==> src/rtl/bin8_to_7seg_display_if.sv <==
// Display bus: binary value in, BCD digits and 7-segment patterns out.
interface bin8_to_7seg_display_if;
    logic [7:0]  i_dec;
    logic [11:0] o_bcd;
    logic [6:0]  o_seg0;
    logic [6:0]  o_seg1;
    logic [6:0]  o_seg2;
    logic        o_valid;

    // Producer of the value to display (parameter-control block / testbench)
    modport master (
        output i_dec,
        input  o_bcd, o_seg0, o_seg1, o_seg2, o_valid
    );

    // The converter itself
    modport slave (
        input  i_dec,
        output o_bcd, o_seg0, o_seg1, o_seg2, o_valid
    );
endinterface

==> src/rtl/bin8_to_7seg_display.sv <==
// 8-bit binary to three BCD digits with registered 7-segment patterns.
// Conversion is combinational double-dabble; all outputs are registered (latency 1).
module bin8_to_7seg_display #(
    parameter bit SEG_ACTIVE_LOW = 1'b1,
    parameter bit BLANK_LEADING  = 1'b0
) (
    input  logic                         i_clock,
    input  logic                         i_reset,
    bin8_to_7seg_display_if.slave        disp
);

    localparam int unsigned BIN_W = 8;
    localparam int unsigned BCD_W = 12;
    localparam int unsigned SEG_W = 7;
    localparam int unsigned SCR_W = BCD_W + BIN_W;

    localparam logic [SEG_W-1:0] SEG_OFF = SEG_ACTIVE_LOW ? 7'h7F : 7'h00;

    // Shift-and-add-3 over all 8 input bits; exact for 0..255
    function automatic logic [BCD_W-1:0] bin_to_bcd(input logic [BIN_W-1:0] bin);
        logic [SCR_W-1:0] scratch;
        scratch = {BCD_W'(0), bin};
        for (int i = 0; i < int'(BIN_W); i++) begin
            if (scratch[11:8]  >= 4'd5) scratch[11:8]  = scratch[11:8]  + 4'd3;
            if (scratch[15:12] >= 4'd5) scratch[15:12] = scratch[15:12] + 4'd3;
            if (scratch[19:16] >= 4'd5) scratch[19:16] = scratch[19:16] + 4'd3;
            scratch = scratch << 1;
        end
        return scratch[SCR_W-1:BIN_W];
    endfunction

    // Full hex table, active-low {g..a}; inverted when segments are active-high
    function automatic logic [SEG_W-1:0] hex_to_seg(input logic [3:0] nib);
        logic [SEG_W-1:0] code;
        unique case (nib)
            4'h0: code = 7'h40;
            4'h1: code = 7'h79;
            4'h2: code = 7'h24;
            4'h3: code = 7'h30;
            4'h4: code = 7'h19;
            4'h5: code = 7'h12;
            4'h6: code = 7'h02;
            4'h7: code = 7'h78;
            4'h8: code = 7'h00;
            4'h9: code = 7'h10;
            4'hA: code = 7'h08;
            4'hB: code = 7'h03;
            4'hC: code = 7'h46;
            4'hD: code = 7'h21;
            4'hE: code = 7'h06;
            default: code = 7'h0E;
        endcase
        return SEG_ACTIVE_LOW ? code : ~code;
    endfunction

    logic [BCD_W-1:0] bcd_c;
    logic [BCD_W-1:0] bcd_d,  bcd_q;
    logic [SEG_W-1:0] seg0_d, seg0_q;
    logic [SEG_W-1:0] seg1_d, seg1_q;
    logic [SEG_W-1:0] seg2_d, seg2_q;
    logic             valid_q;

    // Next-state: convert current input, decode digits, apply leading-zero blanking
    always_comb begin
        bcd_c  = bin_to_bcd(disp.i_dec);
        bcd_d  = bcd_c;
        seg0_d = hex_to_seg(bcd_c[3:0]);
        seg1_d = hex_to_seg(bcd_c[7:4]);
        seg2_d = hex_to_seg(bcd_c[11:8]);
        if (BLANK_LEADING) begin
            if (bcd_c[11:8] == 4'd0) begin
                seg2_d = SEG_OFF;
                if (bcd_c[7:4] == 4'd0) seg1_d = SEG_OFF;
            end
        end
    end

    // Output registers; reset forces all segments off and drops valid
    always_ff @(posedge i_clock or negedge i_reset) begin
        if (!i_reset) begin
            bcd_q   <= '0;
            seg0_q  <= SEG_OFF;
            seg1_q  <= SEG_OFF;
            seg2_q  <= SEG_OFF;
            valid_q <= 1'b0;
        end else begin
            bcd_q   <= bcd_d;
            seg0_q  <= seg0_d;
            seg1_q  <= seg1_d;
            seg2_q  <= seg2_d;
            valid_q <= 1'b1;
        end
    end

    assign disp.o_bcd   = bcd_q;
    assign disp.o_seg0  = seg0_q;
    assign disp.o_seg1  = seg1_q;
    assign disp.o_seg2  = seg2_q;
    assign disp.o_valid = valid_q;

endmodule

==> src/flat_wrapper.sv <==
// flat-port wrapper written by rule: the top's interface ports become plain ports
module bin8_to_7seg_display_flat 
#(
    parameter bit SEG_ACTIVE_LOW = 1'b1,
    parameter bit BLANK_LEADING  = 1'b0
)
  (i_clock, i_reset, disp_i_dec, disp_o_bcd, disp_o_seg0, disp_o_seg1, disp_o_seg2, disp_o_valid);
  bin8_to_7seg_display_if disp_i ();
  input  logic i_clock;
  input  logic i_reset;
  input wire logic [$bits(disp_i.i_dec)-1:0] disp_i_dec;
  output wire logic [$bits(disp_i.o_bcd)-1:0] disp_o_bcd;
  output wire logic [$bits(disp_i.o_seg0)-1:0] disp_o_seg0;
  output wire logic [$bits(disp_i.o_seg1)-1:0] disp_o_seg1;
  output wire logic [$bits(disp_i.o_seg2)-1:0] disp_o_seg2;
  output wire logic [$bits(disp_i.o_valid)-1:0] disp_o_valid;
  assign disp_i.i_dec = disp_i_dec;
  assign disp_o_bcd = disp_i.o_bcd;
  assign disp_o_seg0 = disp_i.o_seg0;
  assign disp_o_seg1 = disp_i.o_seg1;
  assign disp_o_seg2 = disp_i.o_seg2;
  assign disp_o_valid = disp_i.o_valid;
  bin8_to_7seg_display #(.SEG_ACTIVE_LOW(SEG_ACTIVE_LOW), .BLANK_LEADING(BLANK_LEADING)) u_core (.i_clock(i_clock), .i_reset(i_reset), .disp(disp_i));
endmodule
==> config.mk <==
export PLATFORM = asap7
export DESIGN_NAME = bin8_to_7seg_display_flat
export DESIGN_NICKNAME = d
export VERILOG_FILES = /design/src/rtl/bin8_to_7seg_display_if.sv /design/src/rtl/bin8_to_7seg_display.sv /design/src/flat_wrapper.sv
export SDC_FILE = /design/constraint.sdc
export NUM_CORES = 1
export LEC_CHECK = 0
export BUFFER_PORTS_ARGS = -buffer_cell BUFx4_ASAP7_75t_R
export CAP_MARGIN = 20
export CELL_PAD_IN_SITES_DETAIL_PLACEMENT = 0
export CELL_PAD_IN_SITES_GLOBAL_PLACEMENT = 2
export CORE_UTILIZATION = 39
export CORNER = BC
export DETAILED_ROUTE_END_ITERATION = 16
export PLACE_DENSITY_LB_ADDON = 0.1
export SYNTH_ARGS = -nofsm -noshare
export SYNTH_HDL_FRONTEND = slang
export SYNTH_SLANG_ARGS = --single-unit
export TNS_END_PERCENT = 20
==> constraint.sdc <==
# times in ps, capacitances in fF
create_clock -name i_clock -period 590 [get_ports i_clock]
set_input_delay 29.5 -clock i_clock [delete_from_list [all_inputs] [get_ports i_clock]]
set_output_delay 29.5 -clock i_clock [all_outputs]
set_load 10 [all_outputs]
==> results of run 1 <==
where the power goes:
part	leakage, nW	internal, mW	switching (mW)
logic	13.8	0.0521	0.0879
registers	3.43	0.0775	0.00348
clock network	0.674	0.0341	0.0253
kinds of logic after synthesis:
| kind of cell | count (synthesis) | synth area share [%] |
|---|---|---|
| other | 2 | 0.306 |
| and+or+nand+nor | 61 | 19.9 |
| buffers and inverters | 61 | 13.0 |
| DFF | 30 | 39.8 |
| adders and majority gates | 1 | 0.459 |
| xor gates and xnor gates | 9 | 5.15 |
| AOI/OAI and AO/OA | 53 | 21.4 |
path summary, 6_finish.rpt:
path | startpoint | end | slack, ps | depth (start not counted)
max | disp_i_dec[6] | u_core.disp.o_seg0[6] | 314 | 10
min | disp_i_dec[0] | u_core.disp.o_bcd[0] | 12 | 2
max in group asynchronous | i_reset | u_core.disp.o_seg2[5] | 536 | 2
min in group asynchronous | i_reset | u_core.disp.o_valid | 12 | 2
sequential cells by signal, summed over array words and instances (netlist names):
| signal | cells |
|---|---|
| u_core.disp.o_seg0 | 7 |
| u_core.disp.o_seg2 | 5 |
| u_core.disp.o_bcd | 10 |
| u_core.disp.o_seg1 | 7 |
| u_core.disp.o_valid | 1 |
metrics by stage:
stage	total power, mW	instances	hold WS [ps]	utilization (%)
floorplan	0.196	249	3.71	-
global placement	0.223	337	40.9	48.2
detailed placement	0.223	337	40.6	48.2
CTS	0.283	345	0.810	49.4
global route	0.289	346	9.88	49.5
finish	0.280	346	11.6	49.5
final cells by class:
type | instances | area, µm² | share of cell area (%)
clock buffers | 7 | 0.831 | 2.35
tie cells | 34 | 1.49 | 4.20
repair buffers | 43 | 4.33 | 12.2
inverters | 46 | 2.13 | 6.02
well taps | 62 | 1.81 | 5.11
multi-input cells | 124 | 13.4 | 37.9
flip-flops and latches | 30 | 11.4 | 32.2
metal layers:
| metal | vias up | GRT usage, % | routed length, µm |
|---|---|---|---|
| M1 | 798 | - | - |
| M2 | 1028 | 12.1 | 196 |
| M3 | 92 | 10.5 | 226 |
| M4 | 27 | 1.94 | 32 |
| M5 | 0 | 2.89 | 28 |
| M6 | 0 | 0 | 0 |
| M7 | - | 0 | 0 |
cell usage in the layout, fill, tap and decap left out, drive strengths merged, types with 4 or more instances in the layout:
| cell | instances |
|---|---|
| OA21 | 9 |
| BUF | 50 |
| NAND2 | 7 |
| OR3 | 11 |
| AND3 | 13 |
| INV | 46 |
| AND2 | 14 |
| AO21 | 16 |
| TIEHI | 31 |
| NOR2 | 6 |
| DFFASRHQN | 30 |
| AOI21 | 5 |
| OA211 | 4 |
| AO32 | 5 |
| XNOR2 | 7 |
timing repair:
action	in CTS	in global routing
hold buffers	1	1
setup buffers	0	0
hold endpoints to repair	1	1
==> results.rst, run 1 <==
.. list-table::
   :header-rows: 1

   * - Metric
     - Value
   * - Largest fanout of any net on the critical path
     - 17
   * - Pin count of the biggest net entering global routing
     - 31
   * - CTS H-Tree Depth
     - 2
   * - Post-placement worst setup slack
     - 278 ps
   * - Slew @ Worst Pin
     - 115 ps
   * - Drt initial violations
     - 47
   * - Portion of synthesized cell area occupied by the leading cell type
     - 39.8%
   * - Crit Path Category
     - input port to register
   * - Area grow syn2layout
     - 23.7%
   * - Leakage power total
     - 17.9 nW
   * - Number of I/O port buffers
     - 41
   * - Average vias per placed instance
     - 5.62
   * - Initial standard-cell utilization of the core
     - 40.0%
   * - Setup repair after global routing missed its margin
     - no
   * - Synthesized area
     - 28.6 µm²
   * - Die area
     - 112 µm²
   * - Clock tree root driver cell
     - BUFx2_ASAP7_75t_R
   * - CTS buffer count
     - 5
   * - Die width
     - 10.6 µm
   * - Wire length of the first global-routing pass
     - 815 µm
   * - Post-cts resize count
     - 0
   * - Post-synthesis cell count
     - 217
   * - Top flip-flop cell by instance count after synthesis
     - DFFASRHQNx1_ASAP7_75t_R
   * - Filler Cells Inserted
     - 405
   * - Total routed wirelength
     - 483 µm
   * - Min cycle time layout
     - 276 ps
   * - Placed wire-length estimate
     - 374 µm
   * - Cell breakdown of the critical path
     - BUFx4 -> INVx2 -> OA21x2 -> OA211x2 -> OR3x2 -> AND3x1 -> OR4x1 -> OR3x1 -> AOI21x1 -> OA21x2
   * - Slowest library cell on the worst path
     - OR4x1_ASAP7_75t_R
   * - Average size of a mapped cell
     - 0.132 µm²
   * - Number of buffers on the longest clock path
     - 2
   * - I/O pin cnt
     - 44
   * - Routed Antenna Nets
     - 0
   * - Synthesis Warnings
     - 1
   * - Via count of the first global-routing pass
     - 1840
   * - Routed wire per std cell
     - 1.40 µm
   * - Number of failing hold endpoints at the final stage
     - 0
   * - Nets
     - 294
   * - Fraction of final layout cells with drive strength greater than 1
     - 34.9%
   * - Part of the Yosys area used for sequential elements
     - 39.8%
   * - Final instance area
     - 35.4 µm²
   * - Final-report max-slew violation count
     - 0
   * - Top area cells in the synthesized netlist
     - DFFASRHQNx1_ASAP7_75t_R 40%, INVx1_ASAP7_75t_R 6.4%, AO21x1_ASAP7_75t_R 4.9%
   * - Clock transition at the registers of the reported paths
     - 21 ps
   * - Number of violations of the max-capacitance limit
     - 0
   * - Sum Neg Setup Slack
     - 0 ps
   * - Buffers and inverters on the worst path
     - 2
   * - Row count
     - 31
   * - Via count
     - 1945
   * - Post-route fraction of the period consumed by the critical path
     - 46.8%
   * - Pre-antenna DRT Iters
     - 4
   * - Dominant delay contributor by cell family on the critical path
     - simple AND/OR/NAND/NOR gates
   * - Total core area
     - 71.4 µm²
   * - Cell area power density
     - 7930 nW/µm²
   * - Cell area after placement
     - 34.4 µm²
   * - Worst stage delay on the critical path
     - 69 ps
   * - Worst Setup Start Kind
     - input port
   * - Leading cell types by count after synthesis
     - 42 x INVx1_ASAP7_75t_R, 30 x DFFASRHQNx1_ASAP7_75t_R, 16 x AO21x1_ASAP7_75t_R
   * - Final setup vio count
     - 0
   * - Relative max-transition margin
     - 64.0%
   * - Clock sink count
     - 30
   * - Weighted congestion reported at the end of routability-driven placement
     - 0.512
   * - Most common cell in the netlist
     - INVx1_ASAP7_75t_R
   * - Crit path required time
     - 613 ps
   * - Aggregate global routing overflow
     - 0
   * - Total global routing track utilization
     - 5.58%
   * - Residual DRC count
     - 0
   * - Top cell by count, worst path
     - OA21x2_ASAP7_75t_R
   * - Result of the run
     - complete, no violations
   * - IR Drop Worst-Case VDD
     - 1600 µV
   * - Number of library cell types mapped by synthesis
     - 39
   * - Setup WS post-layout
     - 314 ps
   * - CTS tree
     - done
   * - Maximum operating frequency
     - 3620 MHz
   * - Share of synthesized flip-flops with an asynchronous set or reset
     - 100%
   * - CP Data Arrival Time
     - 299 ps
   * - Number of synthesized register bits
     - 30
   * - Type of the worst min-delay path
     - input port to register
   * - Number of inserted diodes
     - 0
   * - Nature of the critical path endpoint
     - register
   * - Chip Height
     - 10.6 µm
   * - Cell type with the highest aggregate area in the netlist
     - DFFASRHQNx1_ASAP7_75t_R
Note: power is estimated with default switching activity, not from simulation.
==> run 2: changes to the inputs <==
--- a/config.mk
+++ b/config.mk
@@ -5,11 +5,12 @@
 export SDC_FILE = /design/constraint.sdc
 export NUM_CORES = 1
 export LEC_CHECK = 0
+export ABC_AREA = 1
 export BUFFER_PORTS_ARGS = -buffer_cell BUFx4_ASAP7_75t_R
 export CAP_MARGIN = 20
 export CELL_PAD_IN_SITES_DETAIL_PLACEMENT = 0
 export CELL_PAD_IN_SITES_GLOBAL_PLACEMENT = 2
-export CORE_UTILIZATION = 39
+export CORE_UTILIZATION = 35
 export CORNER = BC
 export DETAILED_ROUTE_END_ITERATION = 16
 export PLACE_DENSITY_LB_ADDON = 0.1
==> constraint.sdc (replaced) <==
# times in ps, capacitances in fF
create_clock -name i_clock -period 270 [get_ports i_clock]
set_input_delay 13.5 -clock i_clock [delete_from_list [all_inputs] [get_ports i_clock]]
set_output_delay 13.5 -clock i_clock [all_outputs]
set_load 10 [all_outputs]
==> run 2 against run 1 <==
Against the previous run:
- combinational power rose to 4.2 times the previous value
- largest cell class unchanged
- non-clock buffer count is 55 higher
- sequential power rose to 2.7 times the previous value
- power rose to 3.3 times the previous value
- core utilization grew 5.4 points
- global-route usage decreased by 0.44 points
- sequential cell count did not move
- via count is 5.6% lower
- highest routed layer unchanged
- synthesized cell count fell by 8.3%
- count of clock-buffer cells in the layout is 1 higher
- synthesized area shrank 8.8%
==> results.rst, run 2 <==
.. list-table::
   :header-rows: 1

   * - Metric
     - Value
   * - Crit path capture
     - u_core.disp.o_seg1[0] (was u_core.disp.o_seg0[6])
   * - Routed Antenna Nets
     - 0 (unchanged)
   * - Row count
     - 31 (unchanged)
   * - Top area cells in the synthesized netlist
     - DFFASRHQNx1_ASAP7_75t_R 44%, INVx1_ASAP7_75t_R 8.7%, NOR2x1_ASAP7_75t_R 7.4% (was DFFASRHQNx1_ASAP7_75t_R 40%, INVx1_ASAP7_75t_R 6.4%, AO21x1_ASAP7_75t_R 4.9%)
   * - Number of violations of the max-capacitance limit
     - 0 (unchanged)
   * - Total core area
     - 71.9 µm² (was 71.4 µm²)
   * - Number of failing hold endpoints at the final stage
     - 0 (unchanged)
   * - Top cell by count, worst path
     - AOI21x1_ASAP7_75t_R (was OA21x2_ASAP7_75t_R)
   * - Pre-antenna DRT Iters
     - 3 (was 4)
   * - CTS tree
     - done (unchanged)
   * - Clock sink count
     - 30 (unchanged)
   * - Area grow syn2layout
     - 51.4% (was 23.7%)
   * - Filler Cells Inserted
     - 442 (was 405)
   * - Result of the run
     - complete, no violations (unchanged)
   * - Share of synthesized flip-flops with an asynchronous set or reset
     - 100% (unchanged)
   * - Worst Setup Start Kind
     - input port (unchanged)
   * - Number of library cell types mapped by synthesis
     - 22 (was 39)
   * - Total routed wirelength
     - 432 µm (was 483 µm)
   * - Relative max-transition margin
     - 82.8% (was 64.0%)
   * - Post-route core utilization
     - 54.9% (was 49.5%)
   * - Sum Neg Setup Slack
     - 0 ps (unchanged)
   * - Drt initial violations
     - 34 (was 47)
   * - Chip Height
     - 10.6 µm (about the same)
   * - Final setup vio count
     - 0 (unchanged)
   * - Post-route fraction of the period consumed by the critical path
     - 97.4%
   * - Most common cell after layout, fill and taps aside
     - BUFx3_ASAP7_75t_R (was INVx1_ASAP7_75t_R)
   * - Fraction of final layout cells with drive strength greater than 1
     - 40.1% (was 34.9%)
   * - Aggregate global routing overflow
     - 0 (unchanged)
   * - Via count
     - 1837 (was 1945)
   * - Number of buffers on the longest clock path
     - 2 (unchanged)
   * - Leakage power total
     - 20.2 nW (was 17.9 nW)
   * - Largest fanout of any net on the critical path
     - 5 (was 17)
   * - Source of the critical timing path
     - disp_i_dec[7] (was disp_i_dec[6])
   * - Buffers and inverters on the worst path
     - 4 (was 2)
   * - Routed wire per std cell
     - 1.10 µm (was 1.40 µm)
   * - Crit Path Category
     - input port to register (unchanged)
   * - I/O pin cnt
     - 44 (unchanged)
   * - Average vias per placed instance
     - 4.66 (was 5.62)
   * - Weighted congestion reported at the end of routability-driven placement
     - 0.502 (was 0.512)
   * - Min cycle time layout
     - 263 ps
   * - Nets
     - 341 (was 294)
   * - Via count of the first global-routing pass
     - 1776 (was 1840)
   * - Number of inserted diodes
     - 0 (unchanged)
   * - Crit path required time
     - 291 ps (was 613 ps)
   * - Synthesis Warnings
     - 1 (unchanged)
   * - Post-synthesis cell count
     - 199 (was 217)
   * - Slowest library cell on the worst path
     - OAI21x1_ASAP7_75t_R (was OR4x1_ASAP7_75t_R)
   * - Most common cell in the netlist
     - INVx1_ASAP7_75t_R (unchanged)
   * - Portion of synthesized cell area occupied by the leading cell type
     - 43.6% (was 39.8%)
   * - Wire length of the first global-routing pass
     - 742 µm (was 815 µm)
   * - Leading cell types by count after synthesis
     - 52 x INVx1_ASAP7_75t_R, 30 x DFFASRHQNx1_ASAP7_75t_R, 22 x NOR2x1_ASAP7_75t_R (was 42 x INVx1_ASAP7_75t_R, 30 x DFFASRHQNx1_ASAP7_75t_R, 16 x AO21x1_ASAP7_75t_R)
   * - Pin count of the biggest net entering global routing
     - 24 (was 31)
   * - Part of the Yosys area used for sequential elements
     - 43.6% (was 39.8%)
   * - Placed wire-length estimate
     - 356 µm (was 374 µm)
   * - Number of synthesized register bits
     - 30 (unchanged)
   * - Clock transition at the registers of the reported paths
     - 21 ps (about the same)
   * - Setup repair after global routing missed its margin
     - yes (was no)
   * - Maximum operating frequency
     - 3800 MHz
   * - Dominant delay contributor by cell family on the critical path
     - compound AO/OA/AOI/OAI gates (was simple AND/OR/NAND/NOR gates)
   * - Cell type with the highest aggregate area in the netlist
     - DFFASRHQNx1_ASAP7_75t_R (unchanged)
   * - Cell area power density
     - 23400 nW/µm² (was 7930 nW/µm²)
   * - Worst stage delay on the critical path
     - 24 ps (was 69 ps)
   * - CTS H-Tree Depth
     - 2 (unchanged)
   * - Nature of the critical path endpoint
     - register (unchanged)
   * - Number of I/O port buffers
     - 41 (unchanged)
   * - Initial standard-cell utilization of the core
     - 36.3% (was 40.0%)
   * - CTS buffer count
     - 5 (unchanged)
   * - Slew @ Worst Pin
     - 55.2 ps (was 115 ps)
   * - CP Data Arrival Time
     - 284 ps (was 299 ps)
   * - Type of the worst min-delay path
     - input port to async pin (was input port to register)
   * - Die area
     - 113 µm² (was 112 µm²)
   * - Synthesized area
     - 26.1 µm² (was 28.6 µm²)
   * - Cell breakdown of the critical path
     - BUFx12f -> AOI21x1 -> OAI21x1 -> AOI21x1 -> INVx2 -> AOI21x1 -> OAI21x1 -> AOI21x1 -> XOR2x1 -> AOI21x1 -> BUFx3 -> OAI21x1 -> NAND2x1 -> OAI21x1 -> BUFx3 -> AO21x1 -> AND3x1 (was BUFx4 -> INVx2 -> OA21x2 -> OA211x2 -> OR3x2 -> AND3x1 -> OR4x1 -> OR3x1 -> AOI21x1 -> OA21x2)
   * - Final-report max-slew violation count
     - 0 (unchanged)
   * - Total global routing track utilization
     - 5.14% (was 5.58%)
   * - Top flip-flop cell by instance count after synthesis
     - DFFASRHQNx1_ASAP7_75t_R (unchanged)
   * - Commonest non-fill, non-tap cells in the layout
     - 50 x BUFx3_ASAP7_75t_R, 49 x INVx1_ASAP7_75t_R, 38 x BUFx4_ASAP7_75t_R (was 42 x INVx1_ASAP7_75t_R, 41 x BUFx4_ASAP7_75t_R, 31 x TIEHIx1_ASAP7_75t_R)
   * - Average size of a mapped cell
     - 0.131 µm² (was 0.132 µm²)
   * - IR Drop Worst-Case VDD
     - 4630 µV (was 1600 µV)
   * - Die width
     - 10.6 µm (about the same)
   * - Clock tree root driver cell
     - BUFx2_ASAP7_75t_R (unchanged)
   * - Number of logic stages on the critical path including buffering
     - 17 (was 10)
   * - Number of flip-flops in the largest register
     - 10 (unchanged)
   * - Residual DRC count
     - 0 (unchanged)
==> run 2: cell count changes after synthesis, moves of 7 or more <==
cell	previous run	this run
AND2x2_ASAP7_75t_R	14	3
AND3x1_ASAP7_75t_R	13	4
AO21x1_ASAP7_75t_R	16	7
AOI21x1_ASAP7_75t_R	5	12
INVx1_ASAP7_75t_R	42	52
NAND2x1_ASAP7_75t_R	5	16
NOR2x1_ASAP7_75t_R	6	22
OA21x2_ASAP7_75t_R	9	0
OAI21x1_ASAP7_75t_R	3	16
OR3x1_ASAP7_75t_R	10	0
==> run 2: worst min path at each step <==
stage,from,to,cells after the start
global placement,disp_i_dec[0],u_core.disp.o_bcd[0],1
CTS,disp_i_dec[0],u_core.disp.o_seg0[5],3
floorplan,i_reset,u_core.disp.o_seg0[0],0
finish,i_reset,u_core.disp.o_seg0[2],3
global route,i_reset,u_core.disp.o_bcd[5],3
detailed placement,disp_i_dec[0],u_core.disp.o_bcd[0],1
==> run 2: logic make-up after synthesis <==
kind of cell,count (synthesis),share of synthesized area (%)
flip-flops,30,43.6
AO/OA/AOI/OAI,39,17.8
AND/OR/NAND/NOR,57,21.7
XOR/XNOR,8,5.09
other,2,0.335
buffers and inverters,63,11.5
==> run 2: cell type report <==
class                   count  area, µm²  area share [%]
inverters                  58       2.68            6.79
flip-flops and latches     30       11.4            28.8
clock buffers               8      0.846            2.14
multi-input cells         104       11.9            30.2
well taps                  62       1.81            4.58
repair buffers             98       9.36            23.7
tie cells                  34       1.49            3.77
==> run 2: what timing repair did <==
item,4_1_cts,5_1_grt
resized for setup,8,5
hold buffers,5,1
setup buffers,5,3
hold endpoints to repair,31,1
pin swaps,21,28
gates cloned,0,0
setup endpoints to repair,8,14
==> run 2: report_power, final <==
part	total [mW]	internal, mW	switching (mW)
logic	0.581	0.228	0.353
clock network	0.126	0.0709	0.0553
registers	0.218	0.206	0.0126
total	0.925	0.504	0.421
==> run 2: metrics by stage <==
step / std cells / hold WS [ps] / instance area, µm² / power, mW / setup WS [ps]
floorplan: 231 / -12.3 / 27.6 / 0.601 / -36.3
global placement: 372 / 22.8 / 37.0 / 0.784 / -41.1
detailed placement: 372 / 22.8 / 37.0 / 0.784 / -43.7
CTS: 390 / 0.265 / 39.0 / 0.922 / -3.53
global route: 394 / 9.53 / 39.5 / 0.956 / -3.96
finish: 394 / 9.31 / 39.5 / 0.925 / 7.15
==> run 2: routing by layer <==
metal / wire [µm] / up-vias / track usage [%] / part of all wire, %
M3: 205 / 62 / 10.4 / 47
M1: - / 810 / - / -
M6: 0 / 0 / 0 / 0
M5: 24 / 0 / 2.06 / 5.6
M2: 170 / 939 / 10.9 / 39
M7: 0 / - / 0 / 0
M4: 32 / 26 / 1.84 / 7.4
==> run 3: changes to the inputs <==
--- a/config.mk
+++ b/config.mk
@@ -13,6 +13,7 @@
 export CORE_UTILIZATION = 35
 export CORNER = BC
 export DETAILED_ROUTE_END_ITERATION = 16
+export GPL_TIMING_DRIVEN = 0
 export PLACE_DENSITY_LB_ADDON = 0.1
 export SYNTH_ARGS = -nofsm -noshare
 export SYNTH_HDL_FRONTEND = slang
==> run 3 against run 2 <==
Against the previous run:
- die area stayed put
- largest power group unchanged
- sequential share of layout area is 1.0 points higher
- via count is 2.1% lower
- first-iteration DRC count is 62% higher
==> results.rst, run 3 (synthesis results as in run 2) <==
.. list-table::
   :header-rows: 1

   * - Metric
     - Value
   * - Result of the run
     - complete, no violations (unchanged)
   * - Clock sink count
     - 30 (unchanged)
   * - Power consumption
     - 0.896 mW (was 0.925 mW)
   * - Routed length on M3
     - 213 µm (was 205 µm)
   * - Wire length of the first global-routing pass
     - 759 µm (was 742 µm)
   * - Cell area power density
     - 23500 nW/µm² (was 23400 nW/µm²)
   * - Crit path required time
     - 293 ps (was 291 ps)
   * - Source of the critical timing path
     - disp_i_dec[5] (was disp_i_dec[7])
   * - Commonest non-fill, non-tap cells in the layout
     - 48 x INVx1_ASAP7_75t_R, 36 x BUFx4_ASAP7_75t_R, 31 x TIEHIx1_ASAP7_75t_R (was 50 x BUFx3_ASAP7_75t_R, 49 x INVx1_ASAP7_75t_R, 38 x BUFx4_ASAP7_75t_R)
   * - Total global routing track utilization
     - 5.17% (was 5.14%)
   * - Number of flip-flops in the largest register
     - 10 (unchanged)
   * - Chip Height
     - 10.6 µm (unchanged)
   * - Residual DRC count
     - 0 (unchanged)
   * - Leakage power total
     - 19.1 nW (was 20.2 nW)
   * - M4 Routed Length
     - 33 µm (was 32 µm)
   * - Row count
     - 31 (unchanged)
   * - Largest fanout of any net on the critical path
     - 5 (unchanged)
   * - Final setup vio count
     - 0 (unchanged)
   * - Min cycle time layout
     - 265 ps (was 263 ps)
   * - DR top layer
     - M5 (unchanged)
   * - Via count of the first global-routing pass
     - 1783 (was 1776)
   * - Fraction of final layout cells with drive strength greater than 1
     - 38.0% (was 40.1%)
   * - Slew @ Worst Pin
     - 58.6 ps (was 55.2 ps)
   * - Post-route core utilization
     - 53.1% (was 54.9%)
   * - Number of failing hold endpoints at the final stage
     - 0 (unchanged)
   * - Cell area after placement
     - 33.5 µm² (was 37.0 µm²)
   * - CTS H-Tree Depth
     - 2 (unchanged)
   * - Die width
     - 10.6 µm (unchanged)
   * - Pre-antenna DRT Iters
     - 2 (was 3)
   * - CTS tree
     - done (unchanged)
   * - Aggregate global routing overflow
     - 0 (unchanged)
   * - Final instance area
     - 38.1 µm² (was 39.5 µm²)
   * - Pin count of the biggest net entering global routing
     - 27 (was 24)
   * - Total instance count after detailed placement
     - 333 (was 372)
   * - CP Data Arrival Time
     - 288 ps (was 284 ps)
   * - Placed wire-length estimate
     - 334 µm (was 356 µm)
   * - WL M2
     - 165 µm (was 170 µm)
   * - Maximum operating frequency
     - 3770 MHz (was 3800 MHz)
   * - Via count
     - 1799 (was 1837)
   * - Setup WS post-layout
     - 4.58 ps (was 7.15 ps)
   * - Origin of the worst min-delay path
     - disp_i_dec[0]
   * - Nets
     - 325 (was 341)
   * - Die area
     - 113 µm² (unchanged)
   * - Average vias per placed instance
     - 4.76 (was 4.66)
   * - Most common cell after layout, fill and taps aside
     - INVx1_ASAP7_75t_R (was BUFx3_ASAP7_75t_R)
   * - Routed Antenna Nets
     - 0 (unchanged)
   * - Drt initial violations
     - 55 (was 34)
   * - Post-route non-filler standard cell count
     - 378 (was 394)
   * - Relative max-transition margin
     - 81.7% (was 82.8%)
   * - Number of inserted diodes
     - 0 (unchanged)
   * - Number of buffers on the longest clock path
     - 2 (unchanged)
   * - Clock tree root driver cell
     - BUFx2_ASAP7_75t_R (unchanged)
   * - Routed wire per std cell
     - 1.14 µm (was 1.10 µm)
   * - Number of I/O port buffers
     - 40 (was 41)
   * - I/O pin cnt
     - 44 (unchanged)
   * - Area grow syn2layout
     - 46.2% (was 51.4%)
   * - CTS buffer count
     - 5 (unchanged)
   * - Type of the worst min-delay path
     - input port to register (was input port to async pin)
   * - Post-route fraction of the period consumed by the critical path
     - 98.3% (was 97.4%)
   * - Final-report max-slew violation count
     - 0 (unchanged)
   * - Worst Setup Start Kind
     - input port (unchanged)
   * - Post-placement worst setup slack
     - -83.0 ps (was -43.7 ps)
   * - Number of violations of the max-capacitance limit
     - 0 (unchanged)
   * - IR Drop Worst-Case VDD
     - 5250 µV (was 4630 µV)
   * - Nature of the critical path endpoint
     - register (unchanged)
   * - Clock transition at the registers of the reported paths
     - 21 ps (about the same)
   * - Crit Path Category
     - input port to register (unchanged)
   * - Setup repair after global routing missed its margin
     - yes (unchanged)
   * - Weighted congestion reported at the end of routability-driven placement
     - 0.506 (was 0.502)
   * - Total core area
     - 71.9 µm² (unchanged)
   * - Initial standard-cell utilization of the core
     - 36.3% (unchanged)
   * - Total routed wirelength
     - 432 µm (unchanged)
-- run 3: per-stage QoR --
stage	setup TNS, ps	hold slack (ps)
after detailed placement	-1195	22.8
after global placement	-1224	22.9
after global routing	-15.2	0.123
after CTS	-5.00	0.194
after floorplan	-356	-12.3
final	0	1.14
-- run 3: power by group --
part	total [mW]	leakage (nW)	switching [mW]	internal, mW
clock	0.126	0.641	0.0550	0.0709
combinational	0.552	15.0	0.349	0.203
sequential	0.218	3.44	0.0126	0.206
-- run 3: final timing paths --
path / end / slack (ps) / cells past startpoint
max in group asynchronous: u_core.disp.o_bcd[3] / 218 / 4
worst min-delay path: u_core.disp.o_seg0[5] / 1 / 3
min in group asynchronous: u_core.disp.o_bcd[5] / 11 / 3
worst max-delay path: u_core.disp.o_seg0[3] / 5 / 19
-- run 3: layout make-up --
class | count | area (µm²)
tap | 62 | 1.81
clock buffer | 8 | 0.846
multi-input combinational | 104 | 11.9
timing repair buffer | 77 | 7.60
fill | 431 | 33.7
buffer | 5 | 0.365
sequential | 30 | 11.4
inverter | 58 | 2.71
tie | 34 | 1.49
-- run 3: routing by layer --
layer / up-vias / GRT usage [%]
M7: - / 0
M6: 0 / 0
M5: 0 / 1.76
M4: 28 / 1.95
M3: 65 / 10.7
M2: 928 / 10.9
M1: 778 / -
-- run 3: worst max-delay path, cell delays in order --
cell	delay (ps)
BUFx6f_ASAP7_75t_R	10
INVx2_ASAP7_75t_R	7
AND3x4_ASAP7_75t_R	20
AOI21x1_ASAP7_75t_R	20
XOR2x2_ASAP7_75t_R	35
NAND2x2_ASAP7_75t_R	9
NAND2x1_ASAP7_75t_R	12
OAI21x1_ASAP7_75t_R	16
INVx2_ASAP7_75t_R	8
AOI21x1_ASAP7_75t_R	13
BUFx6f_ASAP7_75t_R	17
NAND2x1_ASAP7_75t_R	9
NAND3x1_ASAP7_75t_R	9
AOI21x1_ASAP7_75t_R	20
BUFx3_ASAP7_75t_R	18
NOR2x1_ASAP7_75t_R	7
OAI21x1_ASAP7_75t_R	14
AOI21x1_ASAP7_75t_R	16
NOR2x2_ASAP7_75t_R	8
-- run 3: repair_timing --
action                     4_1_cts  5_1_grt
hold buffers                     5        0
gates resized for setup         13        4
setup buffers                   26        6
setup endpoints to repair       16       13
pin swaps                       28       28
hold endpoints to repair        31        0
